This design was run with modified .lib files in place of the original ASAP7 PDK's. Gate delays, capacitances and power were changed (see the excerpt below), so these are not the results of the original ASAP7. The PDK's .lef, .gds and wire RC files are unchanged.

[src/rtl/pc_pkg.sv]
// Shared types and default vectors for the fetch-stage next-PC logic.
package pc_pkg;

  typedef enum logic [2:0] {
    SEQ  = 3'd0,
    HOLD = 3'd1,
    BR   = 3'd2,
    J    = 3'd3,
    JR   = 3'd4,
    IRQ  = 3'd5,
    EXC  = 3'd6
  } pc_src_t;

  localparam logic [31:0] RESET_PC  = 32'h8000_0000;
  localparam logic [31:0] ILLOP_VEC = 32'h8000_0004;
  localparam logic [31:0] XADR_VEC  = 32'h8000_0008;

  // Any source other than sequential fetch or hold invalidates IF/ID.
  function automatic logic is_redirect(input pc_src_t src);
    return !((src == SEQ) || (src == HOLD));
  endfunction

  // EPC is captured only when control transfers to a trap vector.
  function automatic logic is_trap(input pc_src_t src);
    return (src == EXC) || (src == IRQ);
  endfunction

endpackage

[src/rtl/pc_redirect_sel.sv]
// Combinational priority encoder choosing the next fetch PC and its source.
module pc_redirect_sel
  import pc_pkg::*;
#(
  parameter int              XLEN      = 32,
  parameter logic [XLEN-1:0] ILLOP_VEC = XLEN'(pc_pkg::ILLOP_VEC),
  parameter logic [XLEN-1:0] XADR_VEC  = XLEN'(pc_pkg::XADR_VEC)
) (
  input  logic [XLEN-1:0] pc,
  input  logic [XLEN-1:0] pc_plus4,
  input  logic            exc,
  input  logic            irq_take,
  input  logic            stall,
  input  logic            jr_valid,
  input  logic [XLEN-1:0] jr_target,
  input  logic            j_valid,
  input  logic [25:0]     j_index,
  input  logic            br_valid,
  input  logic            br_taken,
  input  logic [XLEN-1:0] br_target,
  output pc_src_t         src,
  output logic [XLEN-1:0] nxt
);

  logic [XLEN-1:0] j_target;

  // Jump keeps the region bits of the delay-slot address, as in MIPS.
  assign j_target = {pc_plus4[XLEN-1:28], j_index, 2'b00};

  always_comb begin
    src = SEQ;
    nxt = pc_plus4;
    if (exc) begin
      src = EXC;
      nxt = XADR_VEC;
    end else if (irq_take) begin
      src = IRQ;
      nxt = ILLOP_VEC;
    end else if (stall) begin
      src = HOLD;
      nxt = pc;
    end else if (jr_valid) begin
      src = JR;
      nxt = jr_target;
    end else if (j_valid) begin
      src = J;
      nxt = j_target;
    end else if (br_valid && br_taken) begin
      src = BR;
      nxt = br_target;
    end
  end

endmodule

[src/rtl/pc_next_unit.sv]
// Program-counter register with prioritised redirect, stall hold, masked
// interrupt latch and registered flush / acknowledge / EPC outputs.
module pc_next_unit
  import pc_pkg::*;
#(
  parameter int              XLEN      = 32,
  parameter logic [XLEN-1:0] RESET_PC  = XLEN'(pc_pkg::RESET_PC),
  parameter logic [XLEN-1:0] ILLOP_VEC = XLEN'(pc_pkg::ILLOP_VEC),
  parameter logic [XLEN-1:0] XADR_VEC  = XLEN'(pc_pkg::XADR_VEC)
) (
  input  logic            clk,
  input  logic            reset,
  input  logic            stall_i,
  input  logic            br_valid_i,
  input  logic            br_taken_i,
  input  logic [XLEN-1:0] br_target_i,
  input  logic            j_valid_i,
  input  logic [25:0]     j_index_i,
  input  logic            jr_valid_i,
  input  logic [XLEN-1:0] jr_target_i,
  input  logic            irq_i,
  input  logic            exc_i,
  output logic [XLEN-1:0] pc_o,
  output logic [XLEN-1:0] pc_plus4_o,
  output logic            flush_o,
  output logic            irq_ack_o,
  output logic [XLEN-1:0] epc_o
);

  logic [XLEN-1:0] pc_reg;
  logic [XLEN-1:0] pc_next;
  logic [XLEN-1:0] epc_reg;
  logic [XLEN-1:0] epc_next;
  logic [XLEN-1:0] pc_plus4;
  logic            flush_reg;
  logic            flush_next;
  logic            irq_ack_reg;
  logic            irq_ack_next;
  logic            irq_pend_reg;
  logic            irq_pend_next;
  logic            kernel;
  logic            irq_take;
  pc_src_t         src;

  assign kernel   = pc_reg[XLEN-1];
  assign pc_plus4 = pc_reg + XLEN'(4);

  // Defer the interrupt behind any in-flight redirect so its target is not
  // overwritten and the EPC always names the next unfetched instruction.
  assign irq_take = irq_pend_reg & ~kernel & ~stall_i & ~br_valid_i &
                    ~j_valid_i & ~jr_valid_i & ~exc_i;

  pc_redirect_sel #(
    .XLEN      (XLEN),
    .ILLOP_VEC (ILLOP_VEC),
    .XADR_VEC  (XADR_VEC)
  ) u_sel (
    .pc        (pc_reg),
    .pc_plus4  (pc_plus4),
    .exc       (exc_i),
    .irq_take  (irq_take),
    .stall     (stall_i),
    .jr_valid  (jr_valid_i),
    .jr_target (jr_target_i),
    .j_valid   (j_valid_i),
    .j_index   (j_index_i),
    .br_valid  (br_valid_i),
    .br_taken  (br_taken_i),
    .br_target (br_target_i),
    .src       (src),
    .nxt       (pc_next)
  );

  always_comb begin
    flush_next    = is_redirect(src);
    irq_ack_next  = irq_take;
    irq_pend_next = (irq_pend_reg | irq_i) & ~irq_take;
    epc_next      = epc_reg;
    if (is_trap(src)) begin
      epc_next = pc_reg;
    end
  end

  always_ff @(posedge clk) begin
    if (reset) begin
      pc_reg       <= RESET_PC;
      epc_reg      <= '0;
      flush_reg    <= 1'b0;
      irq_ack_reg  <= 1'b0;
      irq_pend_reg <= 1'b0;
    end else begin
      pc_reg       <= pc_next;
      epc_reg      <= epc_next;
      flush_reg    <= flush_next;
      irq_ack_reg  <= irq_ack_next;
      irq_pend_reg <= irq_pend_next;
    end
  end

  assign pc_o       = pc_reg;
  assign pc_plus4_o = pc_plus4;
  assign flush_o    = flush_reg;
  assign irq_ack_o  = irq_ack_reg;
  assign epc_o      = epc_reg;

endmodule

[config.mk]
export PLATFORM = asap7
export DESIGN_NAME = pc_next_unit
export DESIGN_NICKNAME = d
export VERILOG_FILES = /design/src/rtl/pc_pkg.sv /design/src/rtl/pc_redirect_sel.sv /design/src/rtl/pc_next_unit.sv
export SDC_FILE = /design/constraint.sdc
export NUM_CORES = 1
export LEC_CHECK = 0
export ABC_CLOCK_PERIOD_IN_PS = 217
export BUFFER_PORTS_ARGS = -buffer_cell BUFx4_ASAP7_75t_R
export CORE_UTILIZATION = 45
export CORNER = TC
export DETAILED_ROUTE_END_ITERATION = 6
export PLACE_DENSITY = 0.89
export SLEW_MARGIN = 20
export SYNTH_ARGS = -nofsm -noshare
export SYNTH_HDL_FRONTEND = slang
export SYNTH_SLANG_ARGS = --single-unit
export TC_NLDM_LIB_FILES = /design/modified/asap7sc7p5t_AO_RVT_TT_nldm_211120.lib /design/modified/asap7sc7p5t_INVBUF_RVT_TT_nldm_220122.lib /design/modified/asap7sc7p5t_OA_RVT_TT_nldm_211120.lib /design/modified/asap7sc7p5t_SIMPLE_RVT_TT_nldm_211120.lib /design/modified/asap7sc7p5t_SEQ_RVT_TT_nldm_220123.lib
[constraint.sdc]
# times in ps, capacitances in fF
create_clock -name clk -period 217 [get_ports clk]
set_input_delay 10.85 -clock clk [delete_from_list [all_inputs] [get_ports clk]]
set_output_delay 10.85 -clock clk [all_outputs]
set_load 1 [all_outputs]
[asap7_excerpts/config.mk]
# Some lines of asap7/config.mk
# The design's config.mk overrides what is set with ?=.
export DONT_USE_CELLS          = *x1p*_ASAP7* *xp*_ASAP7*
export DONT_USE_CELLS          += SDF* ICG*
export IO_PLACER_H             ?= M4
export IO_PLACER_V             ?= M5
export PLACE_DENSITY ?= 0.60
export MIN_ROUTING_LAYER       ?= M2
export MIN_CLK_ROUTING_LAYER   ?= M4
export MAX_ROUTING_LAYER       ?= M7
[asap7_excerpts/tech.lef]
# Some lines of asap7/lef/asap7_tech_1x_201209.lef
LAYER M1
  TYPE ROUTING ;
  DIRECTION VERTICAL ;
  PITCH 0.036 ;
  WIDTH 0.018 ;
END M1
LAYER M2
  TYPE ROUTING ;
  DIRECTION HORIZONTAL ;
  WIDTH 0.018 ;
  PITCH 0.045 0.036 ;
END M2
LAYER M3
  TYPE ROUTING ;
  DIRECTION VERTICAL ;
  PITCH 0.036 ;
  WIDTH 0.018 ;
END M3
LAYER M4
  TYPE ROUTING ;
  DIRECTION HORIZONTAL ;
  PITCH 0.048 ;
  WIDTH 0.024 ;
END M4
LAYER M5
  TYPE ROUTING ;
  DIRECTION VERTICAL ;
  PITCH 0.048 ;
  WIDTH 0.024 ;
END M5
LAYER M6
  TYPE ROUTING ;
  DIRECTION HORIZONTAL ;
  PITCH 0.064 ;
  WIDTH 0.032 ;
END M6
LAYER M7
  TYPE ROUTING ;
  DIRECTION VERTICAL ;
  PITCH 0.064 ;
  WIDTH 0.032 ;
  TYPE ROUTING ;
  DIRECTION VERTICAL ;
END M7
# Some lines of asap7/lef/asap7sc7p5t_28_R_1x_220121a.lef
SITE asap7sc7p5t
  CLASS CORE ;
  SIZE 0.054 BY 0.270 ;
END asap7sc7p5t
[asap7_excerpts/setRC.tcl]
# Some lines of asap7/setRC.tcl
# kohm/um and fF/um, for estimates until the routed wires are extracted.
set_layer_rc -layer M2 -resistance 4.62311E-02 -capacitance 1.84542E-01
set_layer_rc -layer M3 -resistance 3.63251E-02 -capacitance 1.53955E-01
set_layer_rc -layer M4 -resistance 2.03083E-02 -capacitance 1.89434E-01
set_layer_rc -layer M5 -resistance 1.93005E-02 -capacitance 1.71593E-01
set_layer_rc -layer M6 -resistance 1.18619E-02 -capacitance 1.76146E-01
set_layer_rc -layer M7 -resistance 1.25311E-02 -capacitance 1.47030E-01
set_wire_rc -signal -resistance 3.23151E-02 -capacitance 1.73323E-01
set_wire_rc -clock -resistance 5.13971E-02 -capacitance 1.44549E-01
[asap7_excerpts/modified/cells.lib]
/* modified .lib (not the original values) */
/* An excerpt, not the whole library; the values are the modified ones that the flow read. It holds,
   for a selection of cell families, the type with the most total area after synthesis (run 1). Some
   cells of the worst setup path after synthesis (run 1) are included. Delay tables are given for
   some arcs of that path, cut to the rows and columns near its slews and loads. Of an arc's
   conditions, only those that set its delay on the path are kept. Further tables are examples, with
   their first few index points only. Units and nominal conditions, the same in each file, are given
   once. Everything else is left out. */
/* /design/modified/asap7sc7p5t_AO_RVT_TT_nldm_211120.lib (modified) */
library (asap7sc7p5t_AO_RVT_TT_nldm_211120) {
  delay_model : table_lookup;
  capacitive_load_unit (1,ff);
  leakage_power_unit : "1pW";
  time_unit : "1ps";
  voltage_unit : "1V";
  input_threshold_pct_fall : 50;
  input_threshold_pct_rise : 50;
  nom_voltage : 0.7;
  output_threshold_pct_fall : 50;
  output_threshold_pct_rise : 50;
  slew_lower_threshold_pct_fall : 10;
  slew_lower_threshold_pct_rise : 10;
  slew_upper_threshold_pct_fall : 90;
  slew_upper_threshold_pct_rise : 90;
  lu_table_template (delay_template_7x7_x1) {
    variable_1 : input_net_transition;
    variable_2 : total_output_net_capacitance;
  }
  power_lut_template (power_template_7x7_x1) {
    variable_1 : input_transition_time;
    variable_2 : total_output_net_capacitance;
  }
  cell (AO21x1_ASAP7_75t_R) {
    area : 0.08748;
    leakage_power () {
      value : 110.413;
    }
    pin (Y) {
      direction : output;
      function : "(A1 * A2) + (B)";
      internal_power () {
        related_pin : "B";
        when : "(!A1 * !A2)";
        rise_power (power_template_7x7_x1) {
          index_1 ("5, 10");
          index_2 ("0.72, 1.44");
          values ( \
            "0.0849005, 0.0883058", \
            "0.0814061, 0.0846191" \
          );
        }
      }
    }
    pin (A1) {
      direction : input;
      capacitance : 0.539344;
      rise_capacitance : 0.539344;
      fall_capacitance : 0.531055;
    }
    pin (A2) {
      direction : input;
      capacitance : 0.552919;
      rise_capacitance : 0.552919;
      fall_capacitance : 0.552522;
    }
    pin (B) {
      direction : input;
      capacitance : 0.553615;
      rise_capacitance : 0.547575;
      fall_capacitance : 0.553615;
    }
  }
  cell (AOI221x1_ASAP7_75t_R) {
    area : 0.20412;
    pin (Y) {
      direction : output;
      function : "(!A1 * !B1 * !C) + (!A1 * !B2 * !C) + (!A2 * !B1 * !C) + (!A2 * !B2 * !C)";
      timing () {
        related_pin : "B2";
        timing_sense : negative_unate;
        timing_type : combinational;
        when : "(A1 * !A2 * B1 * !C)";
        cell_rise (delay_template_7x7_x1) {
          index_1 ("5, 10");
          index_2 ("0.72, 1.44");
          values ( \
            "9.04902, 11.8661", \
            "9.96973, 12.7977" \
          );
        }
      }
    }
    pin (A1) {
      direction : input;
      capacitance : 0.855809;
      rise_capacitance : 0.839603;
      fall_capacitance : 0.855809;
    }
    pin (A2) {
      direction : input;
      capacitance : 0.810398;
      rise_capacitance : 0.801983;
      fall_capacitance : 0.810398;
    }
    pin (B1) {
      direction : input;
      capacitance : 0.855501;
      rise_capacitance : 0.843432;
      fall_capacitance : 0.855501;
    }
    pin (B2) {
      direction : input;
      capacitance : 0.815872;
      rise_capacitance : 0.809853;
      fall_capacitance : 0.815872;
    }
    pin (C) {
      direction : input;
      capacitance : 0.843176;
      rise_capacitance : 0.843176;
      fall_capacitance : 0.842462;
    }
  }
}
/* /design/modified/asap7sc7p5t_INVBUF_RVT_TT_nldm_220122.lib (modified) */
library (asap7sc7p5t_INVBUF_RVT_TT_nldm_211120) {
  lu_table_template (delay_template_7x7_x1) {
    variable_1 : input_net_transition;
    variable_2 : total_output_net_capacitance;
  }
  cell (BUFx2_ASAP7_75t_R) {
    area : 0.0729;
    leakage_power () {
      value : 109.141;
    }
    pin (Y) {
      direction : output;
      function : "A";
      timing () {
        related_pin : "A";
        timing_sense : positive_unate;
        timing_type : combinational;
        cell_fall (delay_template_7x7_x1) {
          index_1 ("5, 10");
          index_2 ("1.44, 2.88, 5.76, 11.52");
          values ( \
            "10.158, 11.8347, 14.7293, 20.0523", \
            "11.0849, 12.7736, 15.6685, 20.9917" \
          );
        }
      }
    }
    pin (A) {
      direction : input;
      capacitance : 0.577021;
      rise_capacitance : 0.577021;
      fall_capacitance : 0.576968;
    }
  }
  cell (INVx1_ASAP7_75t_R) {
    area : 0.04374;
    leakage_power () {
      value : 29.1605;
    }
    pin (Y) {
      direction : output;
      function : "!A";
      timing () {
        related_pin : "A";
        timing_sense : negative_unate;
        timing_type : combinational;
        cell_rise (delay_template_7x7_x1) {
          index_1 ("5, 10, 20");
          index_2 ("0.72, 1.44, 2.88");
          values ( \
            "5.18036, 7.38094, 11.6816", \
            "6.52452, 8.71193, 12.9847", \
            "8.6949, 11.4514, 15.8735" \
          );
        }
      }
    }
    pin (A) {
      direction : input;
      capacitance : 0.557935;
      rise_capacitance : 0.557935;
      fall_capacitance : 0.557682;
    }
  }
}
/* /design/modified/asap7sc7p5t_OA_RVT_TT_nldm_211120.lib (modified) */
library (asap7sc7p5t_OA_RVT_TT_nldm_211120) {
  lu_table_template (delay_template_7x7_x1) {
    variable_1 : input_net_transition;
    variable_2 : total_output_net_capacitance;
  }
  power_lut_template (power_template_7x7_x1) {
    variable_1 : input_transition_time;
    variable_2 : total_output_net_capacitance;
  }
  cell (OA211x2_ASAP7_75t_R) {
    area : 0.11664;
    leakage_power () {
      value : 101.405;
    }
    pin (Y) {
      direction : output;
      function : "(A1 * B * C) + (A2 * B * C)";
      internal_power () {
        related_pin : "C";
        when : "(!A1 * A2 * B)";
        rise_power (power_template_7x7_x1) {
          index_1 ("5, 10, 20");
          index_2 ("1.44, 2.88, 5.76");
          values ( \
            "0.140487, 0.145102, 0.150998", \
            "0.139016, 0.143734, 0.150035", \
            "0.137968, 0.142324, 0.148247" \
          );
        }
      }
    }
    pin (A1) {
      direction : input;
      capacitance : 0.507616;
      rise_capacitance : 0.502448;
      fall_capacitance : 0.507616;
    }
    pin (A2) {
      direction : input;
      capacitance : 0.537584;
      rise_capacitance : 0.537317;
      fall_capacitance : 0.537584;
    }
    pin (B) {
      direction : input;
      capacitance : 0.409564;
      rise_capacitance : 0.409564;
      fall_capacitance : 0.403051;
    }
    pin (C) {
      direction : input;
      capacitance : 0.420632;
      rise_capacitance : 0.420632;
      fall_capacitance : 0.41169;
    }
  }
  cell (OA31x2_ASAP7_75t_R) {
    area : 0.2187;
    pin (Y) {
      direction : output;
      function : "(A1 * B1) + (A2 * B1) + (A3 * B1)";
      timing () {
        related_pin : "A3";
        timing_sense : positive_unate;
        timing_type : combinational;
        cell_fall (delay_template_7x7_x1) {
          index_1 ("5, 10, 20");
          index_2 ("1.44, 2.88");
          values ( \
            "16.8313, 19.3422", \
            "17.697, 20.2162", \
            "19.7172, 22.2246" \
          );
        }
      }
    }
    pin (A1) {
      direction : input;
      capacitance : 0.917026;
      rise_capacitance : 0.900186;
      fall_capacitance : 0.917026;
    }
    pin (A2) {
      direction : input;
      capacitance : 0.92177;
      rise_capacitance : 0.906616;
      fall_capacitance : 0.92177;
    }
    pin (A3) {
      direction : input;
      capacitance : 1.10619;
      rise_capacitance : 1.10619;
      fall_capacitance : 1.10466;
    }
    pin (B1) {
      direction : input;
      capacitance : 0.521872;
      rise_capacitance : 0.521872;
      fall_capacitance : 0.513811;
    }
  }
}
/* /design/modified/asap7sc7p5t_SIMPLE_RVT_TT_nldm_211120.lib (modified) */
library (asap7sc7p5t_SIMPLE_RVT_TT_nldm_211120) {
  lu_table_template (delay_template_7x7_x1) {
    variable_1 : input_net_transition;
    variable_2 : total_output_net_capacitance;
  }
  cell (AND3x1_ASAP7_75t_R) {
    area : 0.08748;
    leakage_power () {
      value : 94.7144;
    }
    pin (Y) {
      direction : output;
      function : "(A * B * C)";
      timing () {
        related_pin : "A";
        timing_sense : positive_unate;
        timing_type : combinational;
        cell_rise (delay_template_7x7_x1) {
          index_1 ("5, 10");
          index_2 ("0.72, 1.44");
          values ( \
            "18.1797, 21.319", \
            "19.2552, 22.4338" \
          );
        }
      }
    }
    pin (A) {
      direction : input;
      capacitance : 0.636935;
      rise_capacitance : 0.63623;
      fall_capacitance : 0.636935;
    }
    pin (B) {
      direction : input;
      capacitance : 0.597256;
      rise_capacitance : 0.597256;
      fall_capacitance : 0.584389;
    }
    pin (C) {
      direction : input;
      capacitance : 0.596473;
      rise_capacitance : 0.596473;
      fall_capacitance : 0.582419;
    }
  }
  cell (NAND2x1_ASAP7_75t_R) {
    area : 0.08748;
    leakage_power () {
      value : 63.8648;
    }
    pin (Y) {
      direction : output;
      function : "(!A) + (!B)";
      timing () {
        related_pin : "A";
        timing_sense : negative_unate;
        timing_type : combinational;
        cell_rise (delay_template_7x7_x1) {
          index_1 ("5, 10, 20");
          index_2 ("0.72, 1.44");
          values ( \
            "6.53757, 8.40502", \
            "7.61827, 9.54702", \
            "9.92294, 11.8153" \
          );
        }
      }
    }
    pin (A) {
      direction : input;
      capacitance : 0.861459;
      rise_capacitance : 0.861459;
      fall_capacitance : 0.829955;
    }
    pin (B) {
      direction : input;
      capacitance : 0.861588;
      rise_capacitance : 0.860293;
      fall_capacitance : 0.861588;
    }
  }
  cell (NOR2x1_ASAP7_75t_R) {
    area : 0.08748;
    leakage_power () {
      value : 70.574;
    }
    pin (Y) {
      direction : output;
      function : "(!A * !B)";
      timing () {
        related_pin : "A";
        timing_sense : negative_unate;
        timing_type : combinational;
        cell_rise (delay_template_7x7_x1) {
          index_1 ("5, 10");
          index_2 ("0.72, 1.44");
          values ( \
            "6.07748, 7.91469", \
            "7.06208, 8.91379" \
          );
        }
      }
    }
    pin (A) {
      direction : input;
      capacitance : 0.951292;
      rise_capacitance : 0.915556;
      fall_capacitance : 0.951292;
    }
    pin (B) {
      direction : input;
      capacitance : 0.966321;
      rise_capacitance : 0.966321;
      fall_capacitance : 0.963974;
    }
  }
  cell (OR3x1_ASAP7_75t_R) {
    area : 0.08748;
    leakage_power () {
      value : 115.58;
    }
    pin (Y) {
      direction : output;
      function : "(A) + (B) + (C)";
      timing () {
        related_pin : "B";
        timing_sense : positive_unate;
        timing_type : combinational;
        cell_fall (delay_template_7x7_x1) {
          index_1 ("5, 10");
          index_2 ("0.72, 1.44, 2.88");
          values ( \
            "20.024, 22.6513, 26.9713", \
            "20.8565, 23.474, 27.8086" \
          );
        }
      }
    }
    pin (A) {
      direction : input;
      capacitance : 0.490952;
      rise_capacitance : 0.490952;
      fall_capacitance : 0.489212;
    }
    pin (B) {
      direction : input;
      capacitance : 0.459041;
      rise_capacitance : 0.449647;
      fall_capacitance : 0.459041;
    }
    pin (C) {
      direction : input;
      capacitance : 0.459279;
      rise_capacitance : 0.449008;
      fall_capacitance : 0.459279;
    }
  }
  cell (XNOR2x2_ASAP7_75t_R) {
    area : 0.16038;
    leakage_power () {
      value : 210.518;
    }
    pin (Y) {
      direction : output;
      function : "(A * B) + (!A * !B)";
      timing () {
        related_pin : "A";
        timing_sense : positive_unate;
        timing_type : combinational;
        when : "B";
        cell_rise (delay_template_7x7_x1) {
          index_1 ("5, 10");
          index_2 ("1.44, 2.88, 5.76");
          values ( \
            "19.4394, 22.72, 28.354", \
            "20.4643, 23.7446, 29.3796" \
          );
        }
      }
    }
    pin (A) {
      direction : input;
      capacitance : 0.904569;
      rise_capacitance : 0.900605;
      fall_capacitance : 0.904569;
    }
    pin (B) {
      direction : input;
      capacitance : 0.874524;
      rise_capacitance : 0.874524;
      fall_capacitance : 0.777266;
    }
  }
}
/* /design/modified/asap7sc7p5t_SEQ_RVT_TT_nldm_220123.lib (modified) */
library (asap7sc7p5t_SEQ_RVT_TT_nldm_220123) {
  lu_table_template (delay_template_7x7) {
    variable_1 : input_net_transition;
    variable_2 : total_output_net_capacitance;
  }
  power_lut_template (passive_power_template_7x1) {
    variable_1 : input_transition_time;
  }
  cell (DFFHQNx1_ASAP7_75t_R) {
    area : 0.2916;
    leakage_power () {
      value : 167.708;
    }
    pin (QN) {
      direction : output;
      function : "IQN";
      timing () {
        related_pin : "CLK";
        timing_sense : non_unate;
        timing_type : rising_edge;
        cell_fall (delay_template_7x7) {
          index_1 ("5, 10, 20");
          index_2 ("5.76, 11.52");
          values ( \
            "60.6655, 78.2024", \
            "62.1433, 79.6759", \
            "64.9265, 82.4651" \
          );
        }
      }
    }
    pin (CLK) {
      direction : input;
      capacitance : 0.43201;
      rise_capacitance : 0.431765;
      fall_capacitance : 0.43201;
      internal_power () {
        when : "(!D * !QN)";
        fall_power (passive_power_template_7x1) {
          index_1 ("5, 10");
          values ( \
            "0.430378, 0.427804" \
          );
        }
      }
    }
    pin (D) {
      direction : input;
      capacitance : 0.508528;
      rise_capacitance : 0.508528;
      fall_capacitance : 0.505692;
    }
    ff (IQN,IQNN) {
      clocked_on : "CLK";
      next_state : "!D";
    }
  }
}
The following results are with the modified .lib, not the original.
## Cells and area after synthesis (run 1), for the excerpt's cell types

Instances and area:

| cell type | count | total area (µm²) |
|---|---|---|
| DFFHQNx1 | 67 | 19.537 |
| OA211x2 | 45 | 5.249 |
| AO21x1 | 49 | 4.287 |
| AND3x1 | 38 | 3.324 |
| BUFx2 | 45 | 3.280 |
| INVx1 | 75 | 3.280 |
| OR3x1 | 37 | 3.237 |
| XNOR2x2 | 8 | 1.283 |
| NOR2x1 | 9 | 0.787 |
| OA31x2 | 3 | 0.656 |
| NAND2x1 | 7 | 0.612 |
| AOI221x1 | 1 | 0.204 |
| types not in the excerpt (23) | 166 | 19.406 |
| total | 550 | 65.143 |

## Worst setup path after synthesis (run 1), arc by arc

OpenSTA, ideal clock, no wires.

| launch | value |
|---|---|
| path type | reg2reg |
| clock arrival at the launching flip-flop | 0.0 ps |

Arcs:

| cell type | timing arc | transitions | slew at the input (ps) | fanout | output load (fF) | arc delay (ps) |
|---|---|---|---|---|---|---|
| DFFHQNx1 | CLK->QN | rise->fall | 0.0 | 9 | 6.14 | 60.4 |
| OR5x1 | B->Y | fall->fall | 47.2 | 3 | 1.56 | 39.7 |
| BUFx3 | A->Y | fall->fall | 16.7 | 10 | 5.42 | 14.5 |
| OR4x1 | D->Y | fall->fall | 9.2 | 1 | 0.58 | 26.8 |
| BUFx2 | A->Y | fall->fall | 9.6 | 6 | 4.84 | 14.7 |
| OA31x2 | A3->Y | fall->fall | 11.4 | 2 | 1.42 | 17.9 |
| OR3x1 | B->Y | fall->fall | 9.6 | 1 | 0.82 | 21.1 |
| AOI221x1 | B2->Y | fall->rise | 9.2 | 1 | 0.51 | 9.0 |

| end of the path | value |
|---|---|
| arrival | 204.1 ps |
| required time | 199.8 ps |
| slack | -4.3 ps |

The following results are with the modified .lib, not the original.
==> results.md, run 1 <==
* Clk Latency, worst-skew pair at approximately 35 ps
* Fin. max-slew vios at 0
* Hold Crit Class: in2reg
* Critical path fanouts, max at 6
* Vias in the first global route at 6279
* Max-Slew Margin vs Limit at 0.7575
* Synth warn at 1
* Area growth syn-to-layout at 41.52%
* Final min period at about 240 ps
* Dominant cells by area after synthesis: DFFHQNx1 (30%), OA211x2 (8.1%), AO21x1 (6.6%)
* Critical Path Source Type: flip-flop
* Die Area at 196.9 sq um
* Die Wd at roughly 14 microns
* Outcome: complete, but fails checks
* Final Cycle Share at 1.106
* VDD IR max at ~2.5 mV
* Clock Sink Count at 67
* CTS tree: done
* Total wire length at roughly 2.2 mm
* Largest net degree at the start of global routing at 38
* Root Driver: BUFx4
* Post-route ant nets at 0
* Post-synth cell types at 35
* Core Region at 142.4 sq um
* Crit path arrival time at approximately 230 ps
* Vias after detailed routing at 6736
* GRT Util Overall at 0.1326
* RSZ-0062 raised after global routing: yes
* CP required at 206 ps
* Total of max-cap violations at 0
* Clk pin slew, worst setup/hold paths at approximately 13 ps
* DRC at 0
* Gate count after technology mapping at 550
* Slowest stage delay, CP at approximately 45 ps
* First-pass GRT wire length at 3.243 mm
* Share of layout cells above drive strength 1 at 0.5322
* Critical path cell sequence: OR5x1 -> BUFx3 -> OR4x1 -> OR3x1 -> XNOR2x1 -> BUFx4f
* Port Buffer Count at between 150 and 200
* Top cell type's share of synthesized area at 0.2999
* Endpoint class of the critical path: output port
* Synthesis-stage register bit count at between 60 and 70
* Power Dens Cells at around 7700 nW/um^2
* Failing checks: negative setup slack
* Sequential area share after synthesis at 0.2999
* WP buf/inv at 2
* Clock Power Share at 0.290
* FFs w/ async S/R, synth at 0
* PnR worst setup slack at -22.91 ps
* Pleak at 79.93 nW
* Area leader, netlist: DFFHQNx1
* Hpwl dp at around 1.7 mm
* Initial detailed-routing violation count at 259
* Die H at ~14 microns
* Least-Margin Pin Slew at 77.60 ps
* Layout Nets at 870
* Gate power share at 0.290
* Hold Violations, Final at 0
* Hold_ws at 1.723 ps
* Crit-path slowest cell: DFFHQNx1
* H-tree Lvls at 3
* # diodes at 0
* Setup CP Type: reg2out
* Gr ovfl total at 0
* Post-DR vias/cell at between 7 and 8
* Top_reg_cell synth: DFFHQNx1
* CTS Buf Count at 9
* Mapped cell area at between 60 and 70 sq um
* Routed wire per std cell at between 2 and 3 microns
* Sw Ratio at 0.3436
* Fmax at around 4200 MHz
* 1st-pass router iterations at 4
* Starting Density at 0.4574
* Clock Skew at 2.758 ps
* Critical path's top delay family: simple AND/OR/NAND/NOR gates
* Syn avg cell area at 0.1184 sq um
* Sequential power share at 0.420
* Max Buffers Root-to-Sink at 2
* # setup viols final at 19
* Switching power at around 250 uW
* Cell Int Power at 468.0 uW
* Num rows at 44
* Total power draw at ~710 uW
* Gp weighted congestion at between 0.6 and 0.7
* Top Ports at around 200
* Synth Net Count at ~650
-- cell type report --
class | count | area, sq um
clock buffer | 12 | 1.356
tap | 88 | 2.566
clock inverter | 4 | 0.2624
fill | 659 | 50.23
multi-input combinational | 360 | 39.18
sequential | 67 | 19.55
inverter | 76 | 3.339
timing repair buffer | 257 | 25.94
-- worst reg2reg max path: stages (launching register included) --
cell and delay (ps):
DFFHQNx1 45, OR5x1 39, BUFx3 14, OR4x1 32
BUFx3 13, BUFx3 10, OAI21x1 10, BUFx3 11
BUFx3 8, AO21x1 11, AO32x1 16
-- power groups by stage --
| stage | registers (mW) | logic, mW | clock network [mW] |
|---|---|---|---|
| 2_1_floorplan | 0.307 | 0.118 | 0 |
| 3_3_place_gp | 0.306 | 0.198 | 0 |
| 3_5_place_dp | 0.306 | 0.201 | 0 |
| 4_1_cts | 0.299 | 0.204 | 0.205 |
| 5_1_grt | 0.300 | 0.216 | 0.217 |
| 6_report | 0.299 | 0.207 | 0.207 |
-- stage by stage --
stage	setup WS, ps	util	setup TNS (ps)	instances	instance area (sq um)
6_report	-22.91	0.6473	-238.2	864	92.19
3_5_place_dp	7.678	0.6143	0	823	87.48
2_1_floorplan	-3.012	-	-3.888	550	65.16
5_1_grt	-27.08	0.6473	-314.7	864	92.19
3_3_place_gp	11.47	0.6143	0	823	87.48
4_1_cts	-21.32	0.6415	-182.7	856	91.36
-- logic make-up (layout without fill, tap and decap cells) --
family                 Yosys count  count (layout)  synth area share
AO/OA/AOI/OAI                  181             181            0.3288
AND/OR/NAND/NOR                166             166            0.2332
buffers and inverters          123             349            0.1052
flip-flops                      67              67            0.2999
XOR/XNOR                        13              13           0.03290
-- repair_timing --
action / 4_1_cts / 5_1_grt
cloned: 1 / 0
setup endpoints to repair: 18 / 25
setup buffers: 15 / 11
endpoints found under the hold margin: 3 / 0
pin swaps: 24 / 22
gates resized for setup: 32 / 6
hold buffers: 3 / 0
-- layout by cell type (no fill, tap or decap), types with 2 or more instances in the layout --
cell type  instances
AO222x2            3
AO32x1             5
BUFx4f            14
BUFx3             55
NOR3x1             2
AO221x1           14
AO31x2             5
OR5x1              7
AND3x1            37
INVx4              2
BUFx6f            12
AND4x1             3
AO22x1            15
OAI21x1           10
BUFx4            185
XNOR2x1            4
AND2x2            27
AND2x4             3
AOI211x1           2
DFFHQNx1          66
XNOR2x2            8
OA31x2             3
INVx1             77
AOI21x1            2
OA21x2            24
BUFx2              3
NOR2x2             2
OR2x2             13
AO21x1            49
OA211x2           45
NOR2x1             7
NAND2x1            7
OR4x1             18
OR3x1             36
-- synth_stat cells, drive strengths merged (3+ instances only) --
cell type and instances:
INV 76, DFFHQN 67, AO21 49, BUF 47, OA211 45, AND3 38, OR3 37, AND2 30
OA21 24, OR4 19, AO221 15, AO22 15, OR2 14, XNOR2 12, OAI21 10, NOR2 9
NAND2 7, OR5 7, AO31 5, AO32 5, AND4 3, AO222 3, OA31 3
-- worst paths after layout --
kind,cells past startpoint,start,slack [ps],end
max,6,pc_o[5],-23,pc_plus4_o[31]
min,3,jr_target_i[9],2,pc_o[9]
max reg2reg,10,pc_o[5],-2,pc_o[16]
min reg2reg,2,epc_o[5],57,epc_o[5]
-- per-layer routing --
layer  global-route usage  routed length, microns  vias up
M1                      -                       -     2411
M4                0.05936                     399      151
M3                 0.2563                     997      763
M5                0.05221                     127        2
M2                 0.2807                     668     3409
M6                      0                       0        0
M7                      0                       0        -
Note: power is estimated with default switching activity, not from simulation.
==> inputs of run 2 (changes only) <==
- PLACE_DENSITY: 0.89 -> 0.79
The following results are with the modified .lib, not the original.
==> run 2 against run 1 <==
Compared with the run above: the run still ends with negative setup slack unresolved; clock skew rose by 0.31 ps; worst setup slack improved by 3.2 ps; first-iteration DRC count fell by 39%; clock power barely moved; largest cell class unchanged.
==> results.md, run 2 (synthesis results as in run 1) <==
* 1st-pass router iterations at 4 (unchanged)
* DRC at 0 (unchanged)
* Vias after detailed routing at 6578 (-2.3%)
* Cells after DPL at 822 (-0.12%)
* Hold Crit Class: in2reg
* Reg2Reg Launch Point: pc_o[5]
* First-pass GRT wire length at 3.260 mm (+0.52%)
* RSZ-0062 raised after global routing: yes
* Total power draw at 710.7 uW (-0.33%)
* Final min period at 236.7 ps (-3.205 ps)
* Max Buffers Root-to-Sink at 2 (unchanged)
* CTS Buf Count at 9 (unchanged)
* Critical Path Source Type: flip-flop
* Hold EP: pc_o[16]
* Hold Path Depth at 3 (unchanged)
* Layout Nets at 870 (unchanged)
* Hold Startpoint: jr_target_i[16]
* Area growth syn-to-layout at 41.61% (about the same)
* Die Area at 196.9 sq um (unchanged)
* Largest net degree at the start of global routing at 35 (-7.9%)
* Clk Latency, worst-skew pair at 35 ps (about the same)
* Failing checks: negative setup slack
* H-tree Lvls at 3 (unchanged)
* Routed wire per std cell at 2.520 microns (-0.68%)
* Fin cells at 864 (unchanged)
* Crit path arrival time at 226 ps (-3 ps)
* Root Driver: BUFx4
* Final Cycle Share at 1.091 (-0.01477)
* Clk pin slew, worst setup/hold paths at 14 ps (about the same)
* Starting Density at 0.4574 (unchanged)
* Vias in the first global route at 6176 (-1.6%)
* PnR worst setup slack at -19.70 ps (+3.205 ps)
* Worst R2R Path Depth at 8 (-2)
* Clock Skew at 3.065 ps (+0.3071 ps)
* Hpwl dp at 1.641 mm (-0.56%)
* Most frequent cells in the layout: BUFx4 (182), INVx1 (75), DFFHQNx1 (66), BUFx3 (53), AO21x1 (49)
* Power Dens Cells at 7705 nW/um^2 (-0.39%)
* Die Wd at 14.03 microns (unchanged)
* CP required at 206 ps (about the same)
* Pleak at 80.34 nW (+0.51%)
* Initial detailed-routing violation count at 158 (-39%)
* Total wire length at 2.177 mm (-0.68%)
* Num rows at 44 (unchanged)
* Port Buffer Count at 196 (unchanged)
* Gr ovfl total at 0 (unchanged)
* GRT Util Overall at 0.1335 (+0.0009118)
* Post-route ant nets at 0 (unchanged)
* Fin. max-slew vios at 0 (unchanged)
* Gp weighted congestion at 0.5950 (-1.5%)
* VDD IR max at 2.461 mV (-0.56%)
* # diodes at 0 (unchanged)
* Share of layout cells above drive strength 1 at 0.5335 (+0.001289)
* CTS tree: done
* Post-DR vias/cell at 7.613 (-2.3%)
* Endpoint class of the critical path: output port
* Worst R2R End: pc_o[14]
* # setup viols final at 23 (+4)
* Fmax at 4225 MHz (+1.4%)
* Die H at 14.03 microns (unchanged)
* Setup CP Type: reg2out
* Hold Violations, Final at 0 (unchanged)
* Top Ports at 197 (unchanged)
* Commonest non-fill, non-tap cell in the layout: BUFx4
* Critical path fanouts, max at 5 (-1)
* Outcome: complete, but fails checks
* Register-to-register setup slack at -3 ps (about the same)
* Total of max-cap violations at 0 (unchanged)
* Clock Sink Count at 67 (unchanged)
* Max-Slew Margin vs Limit at 0.7776 (+0.02011)
* Least-Margin Pin Slew at 71.17 ps (-6.435 ps)
* Core Region at 142.4 sq um (unchanged)
[run 2: changes by cell type in the layout (fill, tap and decap cells not counted), moves of 2 or more]
cell / before / now
BUFx4f: 14 / 18
BUFx3: 55 / 53
INVx1: 77 / 75
BUFx4: 185 / 182
INVx5: 0 / 2
BUFx6f: 12 / 10
INVx3: 0 / 2
[run 2: layout make-up]
type,count,area (sq um)
clock inverter,7,0.6415
sequential,67,19.55
tap,88,2.566
multi-input combinational,360,39.12
clock buffer,9,0.9185
inverter,76,3.339
timing repair buffer,257,26.11
fill,734,50.17
[run 2: power breakdown]
part,switching [mW],internal (mW)
combinational,0.102,0.104
sequential,0.00736,0.291
clock,0.149,0.0578
[run 2: how the worst max path moves through the flow]
| stage | start | to | slack (ps) | depth (start not counted) |
|---|---|---|---|---|
| after floorplan | pc_o[2] | pc_o[22] | -3 | 7 |
| after detailed placement | pc_o[2] | pc_o[22] | 8 | 6 |
| final | pc_o[13] | pc_plus4_o[31] | -20 | 6 |
| after CTS | pc_o[13] | pc_plus4_o[31] | -21 | 6 |
| after global routing | pc_o[5] | pc_plus4_o[24] | -25 | 6 |
| after global placement | pc_o[2] | pc_o[22] | 12 | 6 |
[run 2: metal layers]
metal | up-vias | wire length (microns) | track usage
M6 | 0 | 4 | 0
M3 | 655 | 985 | 0.2552
M7 | - | 0 | 0
M2 | 3390 | 706 | 0.2879
M1 | 2410 | - | -
M4 | 121 | 376 | 0.06444
M5 | 2 | 103 | 0.04563
[run 2: repair_timing]
| item | 4_1_cts | 5_1_grt |
|---|---|---|
| gates cloned | 0 | 0 |
| endpoints found under the hold margin | 2 | 0 |
| pin swaps | 27 | 21 |
| hold buffers | 2 | 0 |
| setup buffers | 15 | 9 |
| endpoints found under the setup margin | 18 | 24 |
| gates resized for setup | 32 | 10 |
[run 2: per-stage QoR]
stage	hold WS [ps]	setup WS, ps	util	setup TNS [ps]	instance area, sq um
after detailed placement	33.41	8.104	0.6132	0	87.33
after floorplan	18.16	-3.012	-	-3.888	65.16
after CTS	0.7464	-20.97	0.6402	-191.6	91.17
after global placement	32.46	11.58	0.6132	0	87.33
final	1.007	-19.70	0.6477	-252.5	92.25
after global routing	0.1843	-25.07	0.6477	-401.3	92.25
[run 2: critical path, cell delays in order (launching register included)]
cell and delay [ps]:
DFFHQNx1 51, OR4x1 39, BUFx3 14, OR4x1 27, OR3x1 27, XNOR2x1 22, BUFx4f 11
==> inputs of run 3 (changes only) <==
- ABC_AREA: unset -> 1
- PLACE_DENSITY: 0.79 -> 0.85
The following results are with the modified .lib, not the original.
==> run 3 against run 2 <==
Compared with the run above: the flow now finishes without violations; critical path depth is 1 higher; worst setup slack improved by 25 ps; synthesized area increased by 8.4%; largest power group unchanged; core utilization is 0.50 points lower; highest routed layer is now M5; non-clock buffer count increased by 34; die area rose by 7.2%.
==> results.md, run 3 <==
* Layout Nets at 960 (+10%)
* VDD IR max at 3.127 mV (+27%)
* Initial detailed-routing violation count at 72 (-54%)
* Hold Violations, Final at 0 (unchanged)
* Routed wire per std cell at 2.108 microns (-16%)
* Hold Crit Class: in2reg
* Clk pin slew, worst setup/hold paths at 13 ps (about the same)
* Final Cycle Share at 0.9770 (-0.1138)
* Dominant cells by area after synthesis: DFFHQNx1 (28%), AOI21x1 (12%), NAND2x1 (11%)
* Clock Skew at 2.326 ps (-0.7390 ps)
* Outcome: finished, final reports clean
* Critical Path Source Type: flip-flop
* First-pass GRT wire length at 3.135 mm (-3.8%)
* PnR worst setup slack at 4.994 ps (+24.70 ps)
* Post-route ant nets at 0 (unchanged)
* Endpoint class of the critical path: output port
* Top cell type's share of synthesized area at 0.2766 (-0.02334)
* Top Ports at 197 (unchanged)
* Fin cells at 958 (+11%)
* Hold Startpoint: jr_target_i[15]
* 1st-pass router iterations at 4 (unchanged)
* Total of max-cap violations at 0 (unchanged)
* Register-to-register setup slack at 26 ps (+29 ps)
* Max-Slew Margin vs Limit at 0.7144 (-0.06322)
* Pleak at 74.34 nW (-7.5%)
* Sequential area share after synthesis at 0.2766 (-0.02334)
* Final design utilization at 0.6428 (-0.004964)
* Fin. max-slew vios at 0 (unchanged)
* Reg2Reg Launch Point: pc_o[31]
* Commonest non-fill, non-tap cell in the layout: BUFx4
* Port Buffer Count at 196 (unchanged)
* Hpwl dp at 1.582 mm (-3.6%)
* Num rows at 46 (+4.5%)
* Largest net degree at the start of global routing at 36 (+2.9%)
* Most frequent cells in the layout: BUFx4 (205), NAND2x1 (84), INVx1 (81), AOI21x1 (70), DFFHQNx1 (65)
* # diodes at 0 (unchanged)
* Die Wd at 14.53 microns (+3.5%)
* Vias after detailed routing at 6470 (-1.6%)
* Least-Margin Pin Slew at 91.40 ps (+20.23 ps)
* Worst Setup SP: pc_o[17]
* FFs w/ async S/R, synth at 0 (unchanged)
* Final instance area at 99.58 sq um (+8.0%)
* # setup viols final at 0 (-100%)
* Fmax at 4717 MHz (+12%)
* Area growth syn-to-layout at 40.97%
* Clk Latency, worst-skew pair at 34 ps (about the same)
* Clock Sink Count at 67 (unchanged)
* Core Region at 154.9 sq um (+8.8%)
* Total wire length at 2.019 mm (-7.3%)
* Synth top cells by count: NAND2x1 (85), INVx1 (81), AOI21x1 (70), DFFHQNx1 (67), NOR2x1 (55)
* Power Dens Cells at 7294 nW/um^2 (-5.3%)
* Syn avg cell area at 0.1197 sq um (+1.1%)
* Synth Net Count at 689 (+6.2%)
* Share of layout cells above drive strength 1 at 0.4169 (-0.1166)
* Most common cell in the netlist: NAND2x1
* Synth warn at 1 (unchanged)
* Starting Density at 0.4560 (-0.001454)
* Pre-CTS setup slack at 27.01 ps (+18.91 ps)
* Gp weighted congestion at 0.5958 (+0.13%)
* Die Area at 211.1 sq um (+7.2%)
* Setup CP Type: reg2out
* DRC at 0 (unchanged)
* Fill cells at 757 (+3.1%)
* Root Driver: BUFx4
* CTS tree: done
* Mapped cell area at 70.64 sq um (+8.4%)
* Post-DR vias/cell at 6.754 (-11%)
* CTS Buf Count at 9 (unchanged)
* GRT Util Overall at 0.1162 (-0.01734)
* Top_reg_cell synth: DFFHQNx1
* Post-synth cell types at 31 (-11%)
* Cells after DPL at 859 (+4.5%)
* Post-DP Area at 91.45 sq um (+4.7%)
* Die H at 14.53 microns (+3.5%)
* Gate count after technology mapping at 590 (+7.3%)
* Vias in the first global route at 6415 (+3.9%)
* CP required at 206 ps (about the same)
* Critical path fanouts, max at 5 (unchanged)
* Gr ovfl total at 0 (unchanged)
* Crit path arrival time at 201 ps (-25 ps)
* Final min period at 212.0 ps (-24.70 ps)
* Max Buffers Root-to-Sink at 2 (unchanged)
* Synthesis-stage register bit count at 67 (unchanged)
* Area leader, netlist: DFFHQNx1
* H-tree Lvls at 3 (unchanged)
-- run 3: cell count changes after synthesis, moves of 24 or more --
cell / delta
OA211x2: -44
BUFx2: -24
AOI21x1: +68
OR3x1: -34
NOR2x1: +46
NAND2x1: +78
AND3x1: -37
AOI22x1: +35
-- run 3: final timing paths --
| kind | end | cells after the start |
|---|---|---|
| worst max-delay path | pc_plus4_o[31] | 7 |
| worst max register to register | epc_o[23] | 6 |
| worst min register to register | epc_o[11] | 1 |
| worst min-delay path | pc_o[15] | 4 |
-- run 3: logic make-up after synthesis --
family | Yosys count | synth area share
AO/OA/AOI/OAI | 201 | 0.3302
AND/OR/NAND/NOR | 192 | 0.2727
flip-flops | 67 | 0.2766
XOR/XNOR | 8 | 0.01837
buffers and inverters | 122 | 0.1022
-- run 3: through the flow --
stage | hold WS [ps] | setup TNS, ps | power [mW]
detailed placement | 26.12 | 0 | 0.5043
global placement | 25.77 | 0 | 0.5013
CTS | 0.4092 | 0 | 0.7232
floorplan | 11.96 | 0 | 0.4290
global route | 0.4974 | -0.7847 | 0.7494
finish | 0.6202 | 0 | 0.7263
-- run 3: where the power goes --
part	internal [mW]	switching [mW]	total [mW]
Clock	0.0744	0.137	0.211
Sequential	0.291	0.0147	0.306
Combinational	0.0945	0.115	0.210
-- run 3: area by class of cell --
type	count	area, sq um	share of cell area
Multi-Input combinational cell	401	43.94	0.4413
Timing Repair Buffer	291	27.40	0.2751
Sequential cell	67	19.57	0.1965
Inverter	91	4.287	0.04305
Tap cell	92	2.683	0.02694
Clock buffer	12	1.356	0.01362
Clock inverter	4	0.3499	0.003514
-- run 3: what timing repair did --
action | 4_1_cts | 5_1_grt
setup buffers | 6 | 14
resized for setup | 0 | 3
endpoints found under the setup margin | 3 | 5
hold endpoints to repair | 32 | 0
hold buffers | 63 | 0
pin swaps | 0 | 1
-- run 3: worst max-delay path, stage by stage, from the launching register on --
cell      delay [ps]
DFFHQNx2          60
NOR2x1            16
NAND2x1           10
NOR2x1            16
NAND2x1           10
OR3x1             23
AND2x2            17
BUFx4             14
-- run 3: routing by layer --
layer | part of all wire | wire length, microns | vias up | track usage
M4 | 0.13 | 253 | 123 | 0.03944
M7 | 0 | 0 | - | 0
M6 | 0 | 0 | 0 | 0
M1 | - | - | 2481 | -
M2 | 0.33 | 668 | 3362 | 0.2420
M3 | 0.49 | 995 | 504 | 0.2421
M5 | 0.051 | 102 | 0 | 0.03896
